$ cat src/rtl/mem_arbiter_if.sv
// Purpose : bundles the I-cache, D-cache and main-memory handshake signals of mem_arbiter.
// Latency : none (signal container only).
// Backpressure : memory stalls via mem_ready; caches hold req until their done pulse.
// Ports (slave = arbiter view):
//   ic_req/ic_addr -> ic_done/ic_rdata        I-cache read channel
//   dc_req/dc_we/dc_addr/dc_wdata -> dc_done/dc_rdata   D-cache read/write channel
//   mem_req/mem_we/mem_addr/mem_wdata <- mem_ready/mem_rdata   main-memory port
interface mem_arbiter_if #(
  parameter int ADDR_WIDTH = 16,
  parameter int DATA_WIDTH = 32
);
  logic                  ic_req;
  logic [ADDR_WIDTH-1:0] ic_addr;
  logic                  ic_done;
  logic [DATA_WIDTH-1:0] ic_rdata;

  logic                  dc_req;
  logic                  dc_we;
  logic [ADDR_WIDTH-1:0] dc_addr;
  logic [DATA_WIDTH-1:0] dc_wdata;
  logic                  dc_done;
  logic [DATA_WIDTH-1:0] dc_rdata;

  logic                  mem_req;
  logic                  mem_we;
  logic [ADDR_WIDTH-1:0] mem_addr;
  logic [DATA_WIDTH-1:0] mem_wdata;
  logic                  mem_ready;
  logic [DATA_WIDTH-1:0] mem_rdata;

  // Arbiter side.
  modport slave (
    input  ic_req, ic_addr,
    input  dc_req, dc_we, dc_addr, dc_wdata,
    input  mem_ready, mem_rdata,
    output ic_done, ic_rdata,
    output dc_done, dc_rdata,
    output mem_req, mem_we, mem_addr, mem_wdata
  );

  // Environment side: the two caches plus main memory.
  modport master (
    output ic_req, ic_addr,
    output dc_req, dc_we, dc_addr, dc_wdata,
    output mem_ready, mem_rdata,
    input  ic_done, ic_rdata,
    input  dc_done, dc_rdata,
    input  mem_req, mem_we, mem_addr, mem_wdata
  );
endinterface

$ cat src/rtl/mem_arbiter.sv
// Purpose : round-robin arbiter sharing one main-memory port between I-cache and D-cache.
// Latency : request in IDLE cycle N -> mem_req in N+1 -> done in N+2 at the earliest (+1 per mem_ready wait cycle).
// Backpressure : one transaction in flight; ACCESS holds until mem_ready, losing requester waits for the next IDLE.
// Ports:
//   i_clock  rising-edge clock
//   i_reset  synchronous active-low reset
//   bus      mem_arbiter_if.slave: cache request/response channels and memory port
module mem_arbiter #(
  parameter int ADDR_WIDTH = 16,
  parameter int DATA_WIDTH = 32
) (
  input  logic          i_clock,
  input  logic          i_reset,
  mem_arbiter_if.slave  bus
);

  typedef enum logic [1:0] {
    S_IDLE   = 2'd0,
    S_ACCESS = 2'd1,
    S_RESP   = 2'd2
  } state_t;

  state_t                r_state;
  logic                  r_last_d;   // 1: most recent grant went to the D-cache
  logic                  r_own_d;    // owner of the in-flight transaction
  logic                  r_ic_done;
  logic                  r_dc_done;
  logic [DATA_WIDTH-1:0] r_ic_rdata;
  logic [DATA_WIDTH-1:0] r_dc_rdata;
  logic                  r_mem_req;
  logic                  r_mem_we;
  logic [ADDR_WIDTH-1:0] r_mem_addr;
  logic [DATA_WIDTH-1:0] r_mem_wdata;

  // D wins when it is the only requester, or on a tie when I was served last.
  // After reset r_last_d=0 (last grant = I), so the first tie goes to D.
  logic w_grant_d;
  logic w_grant_any;
  assign w_grant_d   = bus.dc_req & (~bus.ic_req | ~r_last_d);
  assign w_grant_any = bus.dc_req | bus.ic_req;

  always_ff @(posedge i_clock) begin
    if (!i_reset) begin
      r_state     <= S_IDLE;
      r_last_d    <= 1'b0;
      r_own_d     <= 1'b0;
      r_ic_done   <= 1'b0;
      r_dc_done   <= 1'b0;
      r_ic_rdata  <= '0;
      r_dc_rdata  <= '0;
      r_mem_req   <= 1'b0;
      r_mem_we    <= 1'b0;
      r_mem_addr  <= '0;
      r_mem_wdata <= '0;
    end else begin
      case (r_state)
        S_IDLE: begin
          r_ic_done <= 1'b0;
          r_dc_done <= 1'b0;
          if (w_grant_any) begin
            // The mem_* registers double as the latched request; they are
            // only cleared once the memory has accepted it.
            r_own_d   <= w_grant_d;
            r_last_d  <= w_grant_d;
            r_mem_req <= 1'b1;
            if (w_grant_d) begin
              r_mem_we    <= bus.dc_we;
              r_mem_addr  <= bus.dc_addr;
              r_mem_wdata <= bus.dc_wdata;
            end else begin
              r_mem_we    <= 1'b0;
              r_mem_addr  <= bus.ic_addr;
              r_mem_wdata <= '0;
            end
            r_state <= S_ACCESS;
          end
        end

        S_ACCESS: begin
          if (bus.mem_ready) begin
            // Read data is routed only to the owner, and only for reads, so
            // D writes never disturb dc_rdata and ic_rdata tracks I traffic only.
            if (!r_mem_we) begin
              if (r_own_d) r_dc_rdata <= bus.mem_rdata;
              else         r_ic_rdata <= bus.mem_rdata;
            end
            r_ic_done   <= ~r_own_d;
            r_dc_done   <= r_own_d;
            r_mem_req   <= 1'b0;
            r_mem_we    <= 1'b0;
            r_mem_addr  <= '0;
            r_mem_wdata <= '0;
            r_state     <= S_RESP;
          end
        end

        S_RESP: begin
          r_ic_done <= 1'b0;
          r_dc_done <= 1'b0;
          r_state   <= S_IDLE;
        end

        default: begin
          r_ic_done <= 1'b0;
          r_dc_done <= 1'b0;
          r_mem_req <= 1'b0;
          r_state   <= S_IDLE;
        end
      endcase
    end
  end

  assign bus.ic_done   = r_ic_done;
  assign bus.ic_rdata  = r_ic_rdata;
  assign bus.dc_done   = r_dc_done;
  assign bus.dc_rdata  = r_dc_rdata;
  assign bus.mem_req   = r_mem_req;
  assign bus.mem_we    = r_mem_we;
  assign bus.mem_addr  = r_mem_addr;
  assign bus.mem_wdata = r_mem_wdata;

endmodule

$ cat src/flat_wrapper.sv
// flat-port wrapper written by rule: the top's interface ports become plain ports
module mem_arbiter_flat 
#(
  parameter int ADDR_WIDTH = 16,
  parameter int DATA_WIDTH = 32
)
  (i_clock, i_reset, bus_ic_req, bus_ic_addr, bus_dc_req, bus_dc_we, bus_dc_addr, bus_dc_wdata, bus_mem_ready, bus_mem_rdata, bus_ic_done, bus_ic_rdata, bus_dc_done, bus_dc_rdata, bus_mem_req, bus_mem_we, bus_mem_addr, bus_mem_wdata);
  mem_arbiter_if #(.ADDR_WIDTH(ADDR_WIDTH), .DATA_WIDTH(DATA_WIDTH)) bus_i ();
  input  logic i_clock;
  input  logic i_reset;
  input wire logic [$bits(bus_i.ic_req)-1:0] bus_ic_req;
  input wire logic [$bits(bus_i.ic_addr)-1:0] bus_ic_addr;
  input wire logic [$bits(bus_i.dc_req)-1:0] bus_dc_req;
  input wire logic [$bits(bus_i.dc_we)-1:0] bus_dc_we;
  input wire logic [$bits(bus_i.dc_addr)-1:0] bus_dc_addr;
  input wire logic [$bits(bus_i.dc_wdata)-1:0] bus_dc_wdata;
  input wire logic [$bits(bus_i.mem_ready)-1:0] bus_mem_ready;
  input wire logic [$bits(bus_i.mem_rdata)-1:0] bus_mem_rdata;
  output wire logic [$bits(bus_i.ic_done)-1:0] bus_ic_done;
  output wire logic [$bits(bus_i.ic_rdata)-1:0] bus_ic_rdata;
  output wire logic [$bits(bus_i.dc_done)-1:0] bus_dc_done;
  output wire logic [$bits(bus_i.dc_rdata)-1:0] bus_dc_rdata;
  output wire logic [$bits(bus_i.mem_req)-1:0] bus_mem_req;
  output wire logic [$bits(bus_i.mem_we)-1:0] bus_mem_we;
  output wire logic [$bits(bus_i.mem_addr)-1:0] bus_mem_addr;
  output wire logic [$bits(bus_i.mem_wdata)-1:0] bus_mem_wdata;
  assign bus_i.ic_req = bus_ic_req;
  assign bus_i.ic_addr = bus_ic_addr;
  assign bus_i.dc_req = bus_dc_req;
  assign bus_i.dc_we = bus_dc_we;
  assign bus_i.dc_addr = bus_dc_addr;
  assign bus_i.dc_wdata = bus_dc_wdata;
  assign bus_i.mem_ready = bus_mem_ready;
  assign bus_i.mem_rdata = bus_mem_rdata;
  assign bus_ic_done = bus_i.ic_done;
  assign bus_ic_rdata = bus_i.ic_rdata;
  assign bus_dc_done = bus_i.dc_done;
  assign bus_dc_rdata = bus_i.dc_rdata;
  assign bus_mem_req = bus_i.mem_req;
  assign bus_mem_we = bus_i.mem_we;
  assign bus_mem_addr = bus_i.mem_addr;
  assign bus_mem_wdata = bus_i.mem_wdata;
  mem_arbiter #(.ADDR_WIDTH(ADDR_WIDTH), .DATA_WIDTH(DATA_WIDTH)) u_core (.i_clock(i_clock), .i_reset(i_reset), .bus(bus_i));
endmodule
$ cat config.mk
export PLATFORM = ihp-sg13g2
export DESIGN_NAME = mem_arbiter_flat
export DESIGN_NICKNAME = d
export VERILOG_FILES = /design/src/rtl/mem_arbiter_if.sv /design/src/rtl/mem_arbiter.sv /design/src/flat_wrapper.sv
export SDC_FILE = /design/constraint.sdc
export NUM_CORES = 1
export LEC_CHECK = 0
export ABC_AREA = 0
export ABC_CLOCK_PERIOD_IN_PS = 1300
export BUFFER_PORTS_ARGS = -buffer_cell sg13g2_buf_2
export CORE_MARGIN = 20
export CORE_UTILIZATION = 50
export DETAILED_ROUTE_END_ITERATION = 12
export PLACE_DENSITY = 0.89
export SLEW_MARGIN = 20
export SYNTH_ARGS = -nofsm -noshare
export SYNTH_HDL_FRONTEND = slang
export SYNTH_SLANG_ARGS = --single-unit
export TNS_END_PERCENT = 5
$ cat constraint.sdc
create_clock -name i_clock -period 1.3 [get_ports i_clock]
set_clock_uncertainty 0.05 [all_clocks]
set_input_delay 0.26 -clock i_clock [delete_from_list [all_inputs] [get_ports i_clock]]
set_output_delay 0.26 -clock i_clock [all_outputs]
set_load 0.02 [all_outputs]
$ cat ihp-sg13g2_excerpts/config.mk
# Some lines of ihp-sg13g2/config.mk
# A value set with ?= is a default, which the design's own settings replace.
export DONT_USE_CELLS += \
sg13g2_lgcp_1 \
sg13g2_sighold \
sg13g2_slgcp_1 \
sg13g2_dfrbp_2
export IO_PLACER_V ?= Metal2
export IO_PLACER_H ?= Metal3
export CORE_MARGIN ?= 17.5
export PLACE_DENSITY ?= 0.65
export MIN_ROUTING_LAYER    ?= Metal2
export MAX_ROUTING_LAYER    ?= Metal5
$ cat ihp-sg13g2_excerpts/tech.lef
# Some lines of ihp-sg13g2/lef/sg13g2_tech.lef
LAYER Metal1
  TYPE ROUTING ;
  DIRECTION HORIZONTAL ;
  PITCH 0.42 ;
  WIDTH 0.16 ;
END Metal1
LAYER Metal2
  TYPE ROUTING ;
  DIRECTION VERTICAL ;
  PITCH 0.48 ;
  WIDTH 0.20 ;
END Metal2
LAYER Metal3
  TYPE ROUTING ;
  DIRECTION HORIZONTAL ;
  PITCH 0.42 ;
  WIDTH 0.20 ;
END Metal3
LAYER Metal4
  TYPE ROUTING ;
  DIRECTION VERTICAL ;
  PITCH 0.48 ;
  WIDTH 0.20 ;
END Metal4
LAYER Metal5
  TYPE ROUTING ;
  DIRECTION HORIZONTAL ;
  PITCH 0.42 ;
  WIDTH 0.20 ;
END Metal5
# Some lines of ihp-sg13g2/lef/sg13g2_stdcell.lef
SITE CoreSite
  CLASS CORE ;
  SIZE 0.48 BY 3.78 ;
END CoreSite
$ cat ihp-sg13g2_excerpts/setRC.tcl
# Some lines of ihp-sg13g2/setRC.tcl
# kohm/um and pF/um, for estimates until the routed wires are extracted.
set_layer_rc -layer Metal2 -resistance 2.53519E-03 -capacitance 1.69121E-04
set_layer_rc -layer Metal3 -resistance 1.54329E-03 -capacitance 1.82832E-04
set_layer_rc -layer Metal4 -resistance 6.31424E-04 -capacitance 1.66454E-04
set_layer_rc -layer Metal5 -resistance 6.84051E-04 -capacitance 8.57431E-05
set_wire_rc -signal -resistance 2.07259E-03 -capacitance 1.73072E-04
set_wire_rc -clock -resistance 2.48603E-03 -capacitance 1.44812E-04
$ cat ihp-sg13g2_excerpts/cells.lib
/* Parts of the Liberty data used for synthesis and timing (excerpt, values as in the source). It
   holds, for a selection of cell families, the type with the most instances after synthesis (run
   1). Some cells of the worst setup path after layout (run 1) are included. Delay tables are given
   for some arcs of that path, cut to the rows and columns near its slews and loads. Of an arc's
   conditions, only those that set its delay on the path are kept. Other cells, attributes and
   tables are omitted. */
/* ihp-sg13g2/lib/sg13g2_stdcell_typ_1p20V_25C.lib */
library (sg13g2_stdcell_typ_1p20V_25C) {
  delay_model : table_lookup;
  capacitive_load_unit (1,pf);
  leakage_power_unit : "1pW";
  time_unit : "1ns";
  voltage_unit : "1V";
  nom_temperature : 25;
  nom_voltage : 1.2;
  operating_conditions (sg13g2_stdcell_typ_1p20V_25C) {
    process : 1;
    temperature : 25;
    voltage : 1.2;
  }
  lu_table_template (TIMING_DELAY_7x7ds1) {
    variable_1 : input_net_transition;
    variable_2 : total_output_net_capacitance;
  }
  cell (sg13g2_and2_1) {
    area : 9.072;
    cell_leakage_power : 137.61;
    pin (X) {
      direction : "output";
      function : "(A*B)";
      max_capacitance : 0.3;
      timing () {
        related_pin : "B";
        timing_sense : positive_unate;
        timing_type : combinational;
        cell_rise (TIMING_DELAY_7x7ds1) {
          index_1 ("0.0186, 0.0966");
          index_2 ("0.001, 0.0234, 0.039");
          values ( \
            "0.0708644, 0.139707, 0.183297", \
            "0.101782, 0.171414, 0.21506" \
          );
        }
      }
    }
    pin (A) {
      direction : "input";
      capacitance : 0.00254256;
      rise_capacitance : 0.00254437;
      fall_capacitance : 0.00254074;
    }
    pin (B) {
      direction : "input";
      capacitance : 0.00253612;
      rise_capacitance : 0.0025895;
      fall_capacitance : 0.00248274;
    }
  }
  cell (sg13g2_buf_4) {
    area : 14.5152;
    pin (X) {
      direction : "output";
      function : "A";
      max_capacitance : 1.2;
      timing () {
        related_pin : "A";
        timing_sense : positive_unate;
        timing_type : combinational;
        cell_fall (TIMING_DELAY_7x7ds1) {
          index_1 ("0.0966, 0.174");
          index_2 ("0.001, 0.0936");
          values ( \
            "0.0998451, 0.165055", \
            "0.124525, 0.191821" \
          );
        }
      }
    }
    pin (A) {
      direction : "input";
      capacitance : 0.00370215;
      rise_capacitance : 0.0038592;
      fall_capacitance : 0.00354511;
    }
  }
  cell (sg13g2_dfrbpq_1) {
    area : 48.9888;
    cell_leakage_power : 510.516;
    pin (Q) {
      direction : "output";
      function : "IQ";
      max_capacitance : 0.3;
      timing () {
        related_pin : "CLK";
        timing_sense : non_unate;
        timing_type : rising_edge;
        cell_rise (TIMING_DELAY_7x7ds1) {
          index_1 ("0.0186, 0.0966");
          index_2 ("0.0234, 0.039");
          values ( \
            "0.221556, 0.264872", \
            "0.259702, 0.303134" \
          );
        }
      }
    }
    pin (CLK) {
      direction : "input";
      capacitance : 0.00276968;
      rise_capacitance : 0.00296935;
      fall_capacitance : 0.00253673;
    }
    pin (D) {
      direction : "input";
      capacitance : 0.00141962;
      rise_capacitance : 0.00140953;
      fall_capacitance : 0.00142972;
    }
    pin (RESET_B) {
      direction : "input";
      capacitance : 0.00508666;
      rise_capacitance : 0.00509659;
      fall_capacitance : 0.00507838;
    }
    ff (IQ,IQN) {
      clear : "RESET_B'";
      clocked_on : "CLK";
      next_state : "D";
    }
  }
  cell (sg13g2_inv_1) {
    area : 5.4432;
    cell_leakage_power : 63.0032;
    pin (Y) {
      direction : "output";
      function : "!(A)";
      max_capacitance : 0.3;
    }
    pin (A) {
      direction : "input";
      capacitance : 0.00286745;
      rise_capacitance : 0.0029192;
      fall_capacitance : 0.00281571;
    }
  }
  cell (sg13g2_mux2_1) {
    area : 18.144;
    cell_leakage_power : 246.339;
    pin (X) {
      direction : "output";
      function : "(!S*A0)+(S*A1)";
      max_capacitance : 0.3;
      timing () {
        related_pin : "S";
        timing_sense : negative_unate;
        timing_type : combinational;
        when : "(A0 * !A1)";
        cell_rise (TIMING_DELAY_7x7ds1) {
          index_1 ("0.0966, 0.174");
          index_2 ("0.001, 0.0234");
          values ( \
            "0.148863, 0.218209", \
            "0.169573, 0.238893" \
          );
        }
      }
    }
    pin (A0) {
      direction : "input";
      capacitance : 0.00278055;
      rise_capacitance : 0.00282301;
      fall_capacitance : 0.00273808;
    }
    pin (A1) {
      direction : "input";
      capacitance : 0.00288461;
      rise_capacitance : 0.0029269;
      fall_capacitance : 0.00284232;
    }
    pin (S) {
      direction : "input";
      capacitance : 0.00505031;
      rise_capacitance : 0.00509659;
      fall_capacitance : 0.00500403;
    }
  }
  cell (sg13g2_nand4_1) {
    area : 10.8864;
    pin (Y) {
      direction : "output";
      function : "!(A*B*C*D)";
      max_capacitance : 0.3;
      timing () {
        related_pin : "D";
        timing_sense : negative_unate;
        timing_type : combinational;
        cell_fall (TIMING_DELAY_7x7ds1) {
          index_1 ("0.0186, 0.0966");
          index_2 ("0.001, 0.0234");
          values ( \
            "0.0829563, 0.26089", \
            "0.108794, 0.289985" \
          );
        }
      }
    }
    pin (A) {
      direction : "input";
      capacitance : 0.00287103;
      rise_capacitance : 0.00290247;
      fall_capacitance : 0.00283958;
    }
    pin (B) {
      direction : "input";
      capacitance : 0.00301034;
      rise_capacitance : 0.00310698;
      fall_capacitance : 0.00291369;
    }
    pin (C) {
      direction : "input";
      capacitance : 0.00302907;
      rise_capacitance : 0.00313842;
      fall_capacitance : 0.00291972;
    }
    pin (D) {
      direction : "input";
      capacitance : 0.00299934;
      rise_capacitance : 0.00312127;
      fall_capacitance : 0.00287742;
    }
  }
}
* Word-level counts from Yosys, hierarchy flattened
Cells that the tools add are included.
Cells by class: reduce and logical (&&, ||, !) cells 9, multiplexer cells 17, equality and inequality tests 4, bitwise logic cells 7
Operators by type and width (count):
- $mux W32 | 3
- $pmux W32 S2 | 1
- $mux W16 | 3
- $pmux W16 S2 | 1
- $reduce_and A4 Y1 | 2
- $reduce_and A2 Y1 | 3
- $reduce_and A3 Y1 | 2
- $mux W1 | 4
- $mux W2 | 2
- $not A1 Y1 | 4
- $pmux W2 S2 | 1
- $pmux W1 S3 | 1
- $eq A2 B1 Y1 const B | 1
- $eq A2 B2 Y1 const B | 1
- $logic_not A2 Y1 | 1
- $ne A2 B1 Y1 const B | 1
- $ne A2 B2 Y1 const B | 1
- $or A1 B1 Y1 | 2
- $pmux W1 S2 | 1
- $reduce_bool A2 Y1 | 1
- $and A1 B1 Y1 | 1
Storage, ports and cells: logic and storage cells 47, flip-flop bits (word level) 119, output and inout bits 116, input port bits 102

* Logic depth before layout (Yosys ltp)
Gate-level depths: netlist (run 1).
depth in word-level cells 6, gate-level depth with buffers 8, depth with buffers taken out 4

* Worst setup path after synthesis (run 1)
No wires, ideal clock.
kind input-to-reg, from in bus_mem_ready, to reg u_core.r_ic_rdata[0] (netlist: u_core.bus.ic_rdata[0]), stages 6, buffers on the path 2, data arrival time 1.046 ns, slack 0.087 ns, library setup time 0.117 ns, required time 1.133 ns, path through buf_16 inv_8 nor4_2 buf_8 mux2_1 and2_1
Between the ends: word-level cells in the longest chain between the ends 1
RTL lines:
- start: declaration | RTL line flat_wrapper.sv:17 | input wire logic [$bits(bus_i.mem_ready)-1:0] bus_mem_ready;
- $reduce_and A4 Y1 (no source line)
- end signal: assignment | RTL line mem_arbiter.sv:85 | else r_ic_rdata <= bus.mem_rdata;
- end: declaration | RTL line mem_arbiter.sv:28 | logic [DATA_WIDTH-1:0] r_ic_rdata;
Every way passes these cells. A chain may end at the register's enable or synchronous reset.

* Worst setup path after layout (run 1)
from reg u_core.r_state[0], to reg u_core.r_dc_rdata[29] (netlist: u_core.bus.dc_rdata[29])
Between the ends: word-level cells in the longest chain between the ends 2
RTL lines:
- start: declaration | RTL line mem_arbiter.sv:23 | state_t r_state;
- start signal: assignment | RTL line mem_arbiter.sv:44 | r_state <= S_IDLE;
- start signal: assignment | RTL line mem_arbiter.sv:75 | r_state <= S_ACCESS;
- start signal: assignment | RTL line mem_arbiter.sv:93 | r_state <= S_RESP;
- $eq A2 B1 Y1 | RTL line mem_arbiter.sv:56 | case (r_state)
- $reduce_and A4 Y1 (no source line)
- end signal: assignment | RTL line mem_arbiter.sv:84 | if (r_own_d) r_dc_rdata <= bus.mem_rdata;
- end: declaration | RTL line mem_arbiter.sv:29 | logic [DATA_WIDTH-1:0] r_dc_rdata;
Every way passes these cells.

* Cells and area after synthesis (run 1), for the excerpt's cell types
Instances and area:
- dfrbpq_1 | count 119, area 5829.7 µm²
- and2_1 | count 65, area 589.7 µm²
- mux2_1 | count 62, area 1124.9 µm²
- inv_1 | count 47, area 255.8 µm²
- buf_4 | count 3, area 43.5 µm²
- nand4_1 | count 1, area 10.9 µm²
- other types (23) | count 202, area 1881.5 µm²
- total | count 499, area 9736.0 µm²

* Slew, load and delay along the final worst setup path (run 1)
With extracted wires. A load is pins plus wire; the timer also models wire resistance, so a delay can differ from the table's value at that load.
Launch: kind reg-to-reg, clock arrival at the launching flip-flop 0.3531 ns
Arc by arc:
- dfrbpq_1 | pins CLK->Q, edges rise->rise, wire delay to the input 0.0000 ns, input slew 0.0239 ns, fanout 6, output load 0.0263 pF, arc delay 0.2320 ns, arrival at the output 0.5851 ns
- nor2b_1 | pins B_N->Y, edges rise->rise, wire delay to the input 0.0004 ns, input slew 0.1126 ns, fanout 2, output load 0.0080 pF, arc delay 0.1512 ns, arrival at the output 0.7366 ns
- nand4_1 | pins D->Y, edges rise->fall, wire delay to the input 0.0000 ns, input slew 0.0890 ns, fanout 1, output load 0.0047 pF, arc delay 0.1364 ns, arrival at the output 0.8730 ns
- buf_4 | pins A->X, edges fall->fall, wire delay to the input 0.0000 ns, input slew 0.1033 ns, fanout 8, output load 0.0553 pF, arc delay 0.1397 ns, arrival at the output 1.0127 ns
- buf_2 | pins A->X, edges fall->fall, wire delay to the input 0.0008 ns, input slew 0.0576 ns, fanout 8, output load 0.0590 pF, arc delay 0.1544 ns, arrival at the output 1.1680 ns
- mux2_1 | pins S->X, edges fall->rise, wire delay to the input 0.0008 ns, input slew 0.0991 ns, fanout 1, output load 0.0101 pF, arc delay 0.1778 ns, arrival at the output 1.3465 ns
- and2_1 | pins B->X, edges rise->rise, wire delay to the input 0.0001 ns, input slew 0.0572 ns, fanout 1, output load 0.0066 pF, arc delay 0.1035 ns, arrival at the output 1.4501 ns
At the end point: data arrival time 1.4502 ns, required time 1.4867 ns, slack 0.0365 ns

==> out/metrics.yaml, run 1 <==
slowest_delay_ns: 0.23
fin_area_um2: 14400
cap_viol_max_count: 0
avgSynthCellArea_um2: 19.5
cts_tree: "built"
cts.path.max_buffers: 3
wl_per_cell_um: 27.7
pwr-share-seq: 0.467
p_leak_nw: 412
io_pins: 218
ys_warn_count: 1
drt-total-wl_mm: 25.4
dieWidth_um: 180
final_nets: 1014
cts.clk_slew.worst_paths_ns: 0.02
tapCellCount: 0
status: "finished, violations left"
clock_latency_ns: 0.35
fp.dieH_um: 180
crit_type: "flop to flop"
cts_max_level: 5
violations: "max-fanout violations"
wl_metal2_mm: 13.9
cp_num_buf_inv: 2
setup_viol: 0
core_um2: 18900
grt_usage: 0.104
wl_metal3_mm: 10.9
hp-class: "primary input to flop"
crit_family: "simple AND/OR/NAND/NOR gates"
ant_nets: 0
clkSinkCount: 119
drive_gt1_frac: 0.313
rsz0062_at_grt: "no"
grt_max_degree: 17
finalHoldViolations: 0
cp-end-kind: "flop"
p_clk_frac: 0.461
antenna_cells: 0
fin_crit_sh: 0.972
rows: 36
drv_fanout: 1
place.gp.congestion: 0.605
setup_slack_ns: 0.0365
wl_metal4_um: 649
required_ns: 1.49
start_util: 0.514
cp_max_fo: 8
cts_buffers: 49
drtIter0Drc: 255
max_freq_mhz: 791
grt_pass1_wl_mm: 36.3
hpwl_mm: 18.4
place_area_um2: 12600
slew_viol_final: 0
grt_pass1_vias: 4785
dp_slack_ns: -0.00293
fin_crit_ns: 1.26
viasPerCell: 5.05
peakVddDrop_v: 0.00863
start_kind: "flop"
ys_ff_latch: 119
route.detailed.drc: 0
relSlewSlack: 0.918
cts_setup_buffers: 0
swShare: 0.179
num_vias: 4643
port_buffers: 217
yosys.cell_types.count: 29
dr.pass1.iters: 4
p_comb_frac: 0.071
p_sw_mw: 2.01
die-area_um2: 32200
setup_tns_ns: 0
area_delta_synth_final_pct: 47.6
cp_slowest_cell: "dfrbpq_1"
cp.arrival_ns: 1.45
crit_chain: "nor2b_1 > nand4_1 > buf_4 > buf_2 > mux2_1 > and2_1"
yosysSeqAreaShare: 0.599
cellInternalPower_mw: 9.19
antenna_found_initial: 0
p_per_area_nw_per_um2: 780
overflow: 0
syn_inst: 499
clock-root-buffer: "buf_8"
synth_area_um2: 9740
worstMarginPinSlew_ns: 0.205
[state kept, by name, indices dropped and copies added, names as in the netlist]
name,count
u_core.r_state,2
u_core.bus.mem_addr,16
u_core.bus.ic_done,1
u_core.bus.dc_rdata,32
u_core.bus.mem_we,1
u_core.bus.ic_rdata,32
u_core.bus.mem_wdata,32
u_core.bus.mem_req,1
u_core.r_last_d,1
u_core.bus.dc_done,1
[cell usage after synthesis (all sizes together)]
| library cell | number | area [um^2] |
|---|---|---|
| a21o | 1 | 12.7 |
| a21oi | 35 | 323 |
| a22oi | 2 | 21.7 |
| and2 | 65 | 590 |
| and4 | 1 | 14.5 |
| buf | 35 | 401 |
| dfrbpq | 119 | 5830 |
| inv | 48 | 274 |
| mux2 | 64 | 1160 |
| nand2 | 44 | 319 |
| nand2b | 2 | 23.6 |
| nand3 | 23 | 209 |
| nand4 | 1 | 10.9 |
| nor2 | 4 | 29.0 |
| nor2b | 5 | 45.4 |
| nor3 | 2 | 18.1 |
| nor4 | 1 | 21.8 |
| o21ai | 44 | 399 |
| or2 | 1 | 9.07 |
| or3 | 1 | 12.7 |
| tiehi | 1 | 7.26 |
[metal layers]
metal,share of wire,vias up,global-route usage
Metal4,0.026,0,0.000711
Metal2,0.55,2088,0.269
Metal3,0.43,108,0.159
Metal5,0,-,0
Metal1,-,2447,-
[path summary, 6_finish.rpt]
check | start | endpoint | cells after the start | slack (ns)
max | u_core.r_state[0]$_SDFFE_PN0P_ | u_core.bus.dc_rdata[29]$_SDFFE_PN0P_ | 6 | 0.04
min | bus_dc_wdata[4] | u_core.bus.mem_wdata[4]$_SDFFE_PN0P_ | 3 | 0.02
max reg2reg | u_core.r_state[0]$_SDFFE_PN0P_ | u_core.bus.dc_rdata[29]$_SDFFE_PN0P_ | 6 | 0.04
min reg2reg | u_core.bus.mem_addr[15]$_SDFFE_PN0P_ | u_core.bus.mem_addr[15]$_SDFFE_PN0P_ | 2 | 0.23
[through the flow]
step	total power, mW	hold slack [ns]	utilization	cells
global placement	6.01	0.227	0.668	851
finish	11.2	0.0175	0.759	919
detailed placement	6.03	0.233	0.668	851
CTS	11.2	0.000326	0.755	915
global route	11.5	0.00242	0.759	919
floorplan	5.70	0.234	-	617
[kinds of logic (layout without fill, tap and decap cells)]
| group | after synthesis | in the layout | synth area share |
|---|---|---|---|
| AO/OA/AOI/OAI | 82 | 82 | 0.0777 |
| flip-flops | 119 | 119 | 0.599 |
| other | 1 | 119 | 0.000745 |
| multiplexers | 64 | 64 | 0.120 |
| buffers and inverters | 83 | 385 | 0.0693 |
| AND/OR/NAND/NOR | 150 | 150 | 0.134 |
[power by group through the flow]
stage	Clock, mW	Sequential [mW]	Combinational (mW)
after global placement	0	5.27	0.740
after CTS	5.19	5.23	0.778
after detailed placement	0	5.27	0.756
after floorplan	0	5.34	0.357
final	5.17	5.24	0.799
after global routing	5.39	5.24	0.867
[worst min-delay path: stages]
cell and delay, ns:
buf_2 0.06, nand2_1 0.03, o21ai_1 0.04
[area by class of cell]
cell class,count,area [um^2]
Inverter,48,274
Timing Repair Buffer,279,2620
Tie cell,119,864
Sequential cell,119,5830
Clock buffer,49,1500
Multi-Input combinational cell,296,3220
Fill cell,775,4570
Clock inverter,9,49.0
[placed cells by master (no fill, tap or decap)]
master,instances
a21o_1,1
and4_1,1
dlygate4sd3_1,10
buf_4,5
nand2b_1,1
o21ai_1,44
mux2_2,2
tiehi,119
inv_8,1
a21oi_1,34
buf_2,224
and2_1,65
nand2b_2,1
nor2_1,4
nand4_1,1
a22oi_1,2
nand3_1,23
nor4_2,1
mux2_1,62
inv_1,56
nand2_1,44
buf_16,16
buf_1,36
nor3_1,2
buf_8,37
or2_1,1
nor2b_1,5
a21oi_2,1
or3_1,1
dfrbpq_1,119
[what timing repair did]
item,4_1_cts,5_1_grt
endpoints found under the setup margin,0,3
endpoints found under the hold margin,6,4
gates resized for setup,0,2
hold buffers,6,4
No activity file was read; power rests on OpenSTA's default activity.
==> run 2: changes to the inputs <==
- ABC_CLOCK_PERIOD_IN_PS: 1300 -> 1400
- HOLD_SLACK_MARGIN: default -> 0.06
- clock period: 1.3 -> 1.4 ns (I/O delays scaled with it)
==> out/metrics.yaml, run 2 (synthesis gave the netlist of run 1 again) <==
status: "finished, violations left"  # unchanged
violations: "max-fanout violations"  # unchanged
cp_max_fo: 7  # was 8
cts_buffers: 49  # unchanged
cts_tree: "built"  # unchanged
drv_fanout: 1  # unchanged
tapCellCount: 0  # unchanged
dr.pass1.iters: 5  # was 4
wl_per_cell_um: 29.3  # was 27.7 um
fin_crit_ns: 1.33  # was 1.26 ns
min-delay-start: "bus_dc_addr[8]"  # was bus_dc_wdata[4]
grtUsagemetal2: 0.303  # was 0.269
rrSetupSlack_ns: 0.07  # was 0.04 ns
r2r_start: "u_core.r_state[0]$_SDFFE_PN0P_"  # unchanged
peakVddDrop_v: 0.00753  # was 0.00863 V
setup_tns_ns: 0  # unchanged
core_um2: 18900  # unchanged
fp.dieH_um: 180  # unchanged
max_freq_mhz: 754  # was 791 MHz
drtIter0Drc: 246  # was 255
dieWidth_um: 180  # unchanged
setup_viol: 0  # unchanged
io_pins: 218  # unchanged
wl_metal2_mm: 15.2  # was 13.9 mm
worstMarginPinSlew_ns: 0.241  # was 0.205 ns
cts.path.max_buffers: 3  # unchanged
slew_viol_final: 0  # unchanged
clock-root-buffer: "buf_8"  # unchanged
start_util: 0.514  # unchanged
grtUsagemetal3: 0.162  # was 0.159
required_ns: 1.59  # was 1.49 ns
finalHoldViolations: 0  # unchanged
swShare: 0.180  # was 0.179
reg2reg_depth: 6  # unchanged
clock_latency_ns: 0.36  # was 0.35 ns
crit_type: "flop to flop"  # unchanged
die-area_um2: 32200  # unchanged
cts_resized: 0  # unchanged
grt_max_degree: 17  # unchanged
grt_pass1_vias: 5102  # was 4785
cts.clk_slew.worst_paths_ns: 0.02  # about the same
fin_cells: 945  # was 919
final_cell_mix: "buf_2, dfrbpq_1, tiehi"  # unchanged
cap_viol_max_count: 0  # unchanged
viasPerCell: 5.18  # was 5.05
relSlewSlack: 0.904  # was 0.918
cts_max_level: 5  # unchanged
antenna_cells: 0  # unchanged
grt_usage: 0.114  # was 0.104
hpwl_mm: 18.2  # was 18.4 mm
p_comb_frac: 0.076  # was 0.071
hp-class: "primary input to flop"  # unchanged
holdWs_ns: 0.0837  # was 0.0175 ns
timing.rr.end: "u_core.bus.dc_rdata[25]$_SDFFE_PN0P_"  # was u_core.bus.dc_rdata[29]$_SDFFE_PN0P_
rsz0062_at_grt: "no"  # unchanged
area_delta_synth_final_pct: 51.8  # was 47.6%
num_vias: 4895  # was 4643
cp-end-kind: "flop"  # unchanged
p_clk_frac: 0.459  # was 0.461
p_per_area_nw_per_um2: 708  # was 780 nW/um^2
ant_nets: 0  # unchanged
grt_pass1_wl_mm: 39.8  # was 36.3 mm
rows: 36  # unchanged
min_to: "u_core.bus.mem_addr[8]$_SDFFE_PN0P_"  # was u_core.bus.mem_wdata[4]$_SDFFE_PN0P_
drt-total-wl_mm: 27.7  # was 25.4 mm
mostFrequentLayoutCell: "buf_2"  # unchanged
cellInternalPower_mw: 8.58  # was 9.19 mW
place_inst: 851  # unchanged
wl_metal4_mm: 1.10  # was 649 um
drive_gt1_frac: 0.305  # was 0.313
final_nets: 1040  # was 1014
antenna_found_initial: 0  # unchanged
pwr-share-seq: 0.465  # was 0.467
port_buffers: 217  # unchanged
clkSinkCount: 119  # unchanged
p_sw_mw: 1.89  # was 2.01 mW
fin_crit_sh: 0.948  # was 0.972
overflow: 0  # unchanged
grt-busiest-layer: "Metal2"  # unchanged
wl_metal3_mm: 11.3  # was 10.9 mm
route.detailed.drc: 0  # unchanged
cp.arrival_ns: 1.52  # was 1.45 ns
start_kind: "flop"  # unchanged
hold_depth: 3  # unchanged
grtUsagemetal4: 0.00767  # was 0.000711
place.gp.congestion: 0.607  # was 0.605
p_leak_nw: 404  # was 412 nW
-- run 2: cell count changes in the layout (fill, tap and decap cells not counted), sizes merged --
cell         previous run  this run
dlygate4sd3            10        36
-- run 2: cell type report --
class	instances	area, um^2
clock buffer	49	1500
clock inverter	9	49.0
fill	700	4160
inverter	48	274
multi-input combinational	296	3220
sequential	119	5830
tie	119	864
timing repair buffer	305	3040
-- run 2: how the worst max path moves through the flow --
stage,startpoint,endpoint,slack (ns),cells after the start
6_report,u_core.r_state[0]$_SDFFE_PN0P_,u_core.bus.dc_rdata[25]$_SDFFE_PN0P_,0.07,6
2_1_floorplan,bus_mem_ready,u_core.bus.ic_rdata[0]$_SDFFE_PN0P_,0.17,6
3_3_place_gp,bus_mem_ready,u_core.bus.ic_rdata[31]$_SDFFE_PN0P_,0.12,7
5_1_grt,u_core.r_state[0]$_SDFFE_PN0P_,u_core.bus.dc_rdata[25]$_SDFFE_PN0P_,0.01,6
4_1_cts,u_core.r_state[0]$_SDFFE_PN0P_,u_core.bus.dc_rdata[25]$_SDFFE_PN0P_,0.08,6
3_5_place_dp,bus_dc_req,u_core.bus.mem_wdata[25]$_SDFFE_PN0P_,0.06,6
-- run 2: per-stage QoR --
step                      setup WS [ns]  area, um^2   util  total power [mW]
after floorplan                   0.167       10600      -              5.29
after global placement            0.116       12600  0.667              5.58
after detailed placement         0.0626       12600  0.667              5.59
after CTS                        0.0835       14800  0.779              10.4
after global routing             0.0106       14800  0.780              10.7
final                            0.0734       14800  0.780              10.5
-- run 2: critical path, stage by stage, from the launching register on --
cell,delay [ns]
dfrbpq_1,0.24
nor2b_1,0.16
nand4_1,0.17
buf_4,0.13
buf_1,0.18
mux2_1,0.19
and2_1,0.10
-- run 2: repair_timing --
action                                 4_1_cts  5_1_grt
endpoints found under the hold margin       34        2
hold buffers                                34        2
setup buffers                                0        0
-- run 2: routing by layer --
| layer | vias up | share of wire |
|---|---|---|
| Metal5 | - | 0.00040 |
| Metal4 | 3 | 0.040 |
| Metal3 | 155 | 0.41 |
| Metal2 | 2240 | 0.55 |
| Metal1 | 2497 | - |
-- run 2: power groups by stage --
stage          sequential [mW]  clock (mW)  combinational (mW)
6_report                  4.86        4.80               0.797
5_1_grt                   4.87        5.01               0.859
4_1_cts                   4.86        4.82               0.769
3_5_place_dp              4.89           0               0.696
3_3_place_gp              4.89           0               0.686
2_1_floorplan             4.96           0               0.332
==> run 3: changes to the inputs <==
- ABC_CLOCK_PERIOD_IN_PS: 1400 -> 1500
- clock period: 1.4 -> 1.5 ns (I/O delays scaled with it)
==> out/metrics.yaml, run 3 (synthesis gave the netlist of run 1 again) <==
status: "finished, violations left"  # unchanged
violations: "max-fanout violations"  # unchanged
clock_latency_ns: 0.35  # was 0.36 ns
power_mw: 9.68  # was 10.5 mW
cp-end-kind: "flop"  # unchanged
fin_cells: 936  # was 945
place_inst: 849  # was 851
cts.clk_slew.worst_paths_ns: 0.03  # was 0.02 ns
start_kind: "flop"  # unchanged
num_vias: 4801  # was 4895
wl_metal2_mm: 14.5  # was 15.2 mm
fp.dieH_um: 180  # unchanged
peakVddDrop_v: 0.0194  # was 0.00753 V
p_sw_mw: 1.70  # was 1.89 mW
cp_slowest_cell: "and4_1"  # was dfrbpq_1
mostFrequentLayoutCell: "buf_2"  # unchanged
pwr-share-seq: 0.469  # was 0.465
required_ns: 1.68  # was 1.59 ns
relSlewSlack: 0.899  # was 0.904
place_area_um2: 12600  # about the same
p_clk_frac: 0.457  # was 0.459
setup_slack_ns: 0.123  # was 0.0734 ns
grt_pass1_vias: 5007  # was 5102
cts_max_level: 5  # unchanged
hpwl_mm: 18.8  # was 18.2 mm
cp_max_fo: 8  # was 7
cap_viol_max_count: 0  # unchanged
antenna_cells: 0  # unchanged
fillCellCount: 737  # was 700
setup_tns_ns: 0  # unchanged
io_pins: 218  # unchanged
dp_slack_ns: 0.0966  # was 0.0626 ns
drv_fanout: 1  # unchanged
ant_nets: 0  # unchanged
finalHoldViolations: 0  # unchanged
fin_crit_ns: 1.38  # was 1.33 ns
reg2reg_depth: 6  # unchanged
die-area_um2: 32200  # unchanged
cellInternalPower_mw: 7.98  # was 8.58 mW
p_per_area_nw_per_um2: 663  # was 708 nW/um^2
place.gp.congestion: 0.610  # was 0.607
setup_viol: 0  # unchanged
cts.path.max_buffers: 3  # unchanged
final_util: 0.770  # was 0.780
rows: 36  # unchanged
drive_gt1_frac: 0.299  # was 0.305
start_util: 0.514  # unchanged
area_delta_synth_final_pct: 49.9  # was 51.8%
port_buffers: 217  # unchanged
core_um2: 18900  # unchanged
fin_area_um2: 14600  # was 14800 um^2
cts_buffers: 49  # unchanged
rsz0062_at_grt: "no"  # unchanged
cp.arrival_ns: 1.55  # was 1.52 ns
grt_pass1_wl_mm: 38.5  # was 39.8 mm
timing.rr.end: "u_core.bus.mem_wdata[2]$_SDFFE_PN0P_"  # was u_core.bus.dc_rdata[25]$_SDFFE_PN0P_
rrSetupSlack_ns: 0.12  # was 0.07 ns
drtIter0Drc: 330  # was 246
crit_type: "flop to flop"  # unchanged
crit_family: "simple AND/OR/NAND/NOR gates"  # unchanged
antenna_found_initial: 0  # unchanged
final_cell_mix: "buf_2, dfrbpq_1, tiehi"  # unchanged
wl_per_cell_um: 28.4  # was 29.3 um
viasPerCell: 5.13  # was 5.18
clock-root-buffer: "buf_8"  # unchanged
top_layer_used: "Metal5"  # unchanged
r2r_start: "u_core.r_state[0]$_SDFFE_PN0P_"  # unchanged
p_comb_frac: 0.074  # was 0.076
overflow: 0  # unchanged
grt_max_degree: 17  # unchanged
p_leak_nw: 406  # was 404 nW
max_freq_mhz: 726  # was 754 MHz
grt_usage: 0.110  # was 0.114
hold_depth: 3  # unchanged
cts_tree: "built"  # unchanged
hp-class: "primary input to flop"  # unchanged
seqCellArea_um2: 5830  # unchanged
clkSinkCount: 119  # unchanged
cp_num_buf_inv: 2  # unchanged
final_nets: 1031  # was 1040
slew_viol_final: 0  # unchanged
drt-total-wl_mm: 26.6  # was 27.7 mm
worstMarginPinSlew_ns: 0.254  # was 0.241 ns
fin_crit_sh: 0.918  # was 0.948
route.detailed.drc: 0  # unchanged
cts_resized: 0  # unchanged
dieWidth_um: 180  # unchanged
wl_metal4_mm: 1.22  # was 1.10 mm
min_to: "u_core.bus.mem_wdata[28]$_SDFFE_PN0P_"  # was u_core.bus.mem_addr[8]$_SDFFE_PN0P_
holdWs_ns: 0.0812  # was 0.0837 ns
crit_chain: "nor2_1 > and4_1 > buf_4 > buf_1 > nand2_1 > o21ai_1"  # was nor2b_1 > nand4_1 > buf_4 > buf_1 > mux2_1 > and2_1
dr.pass1.iters: 5  # unchanged
min-delay-start: "bus_dc_wdata[28]"  # was bus_dc_addr[8]
swShare: 0.175  # was 0.180
wl_metal3_mm: 10.9  # was 11.3 mm
multi_input_area_um2: 3220  # unchanged
slowest_delay_ns: 0.31  # was 0.24 ns
tapCellCount: 0  # unchanged
==> run 3: routing by layer <==
layer | vias up | global-route usage
Metal1 | 2482 | -
Metal2 | 2136 | 0.296
Metal3 | 177 | 0.158
Metal4 | 6 | 0.00512
Metal5 | - | 0
==> run 3: cell type report <==
class	instances	share of cell area
sequential	119	0.399
inverter	48	0.0188
timing repair buffer	296	0.195
tie	119	0.0592
clock inverter	9	0.00336
multi-input combinational	296	0.221
clock buffer	49	0.103
==> run 3: what timing repair did <==
| item | CTS | global route |
|---|---|---|
| hold buffers | 29 | 0 |
| setup buffers | 0 | 0 |
| endpoints found under the hold margin | 29 | 0 |
==> run 3: how the worst max path moves through the flow <==
stage / startpoint / endpoint / slack, ns / depth (start not counted)
6_report: u_core.r_state[0]$_SDFFE_PN0P_ / u_core.bus.mem_wdata[2]$_SDFFE_PN0P_ / 0.12 / 6
5_1_grt: u_core.r_state[0]$_SDFFE_PN0P_ / u_core.bus.mem_wdata[11]$_SDFFE_PN0P_ / 0.04 / 6
4_1_cts: u_core.r_state[0]$_SDFFE_PN0P_ / u_core.bus.mem_wdata[11]$_SDFFE_PN0P_ / 0.16 / 6
3_5_place_dp: bus_ic_req / u_core.bus.mem_wdata[1]$_SDFFE_PN0P_ / 0.1 / 7
3_3_place_gp: bus_mem_ready / u_core.bus.ic_rdata[2]$_SDFFE_PN0P_ / 0.17 / 7
2_1_floorplan: bus_mem_ready / u_core.bus.ic_rdata[0]$_SDFFE_PN0P_ / 0.25 / 6
==> run 3: power by group through the flow <==
stage | sequential [mW] | clock, mW | combinational (mW)
after floorplan | 4.63 | 0 | 0.310
final | 4.54 | 4.42 | 0.719
after detailed placement | 4.57 | 0 | 0.640
after global placement | 4.56 | 0 | 0.625
after CTS | 4.54 | 4.44 | 0.696
after global routing | 4.55 | 4.61 | 0.775
==> run 3: worst reg2reg max path: cells and delay by family (launching register included) <==
family / cells / stage delay [ns]
DFF: 1 / 0.22
and+or+nand+nor: 3 / 0.59
buffers and inverters: 2 / 0.34
AOI/OAI and AO/OA: 1 / 0.06
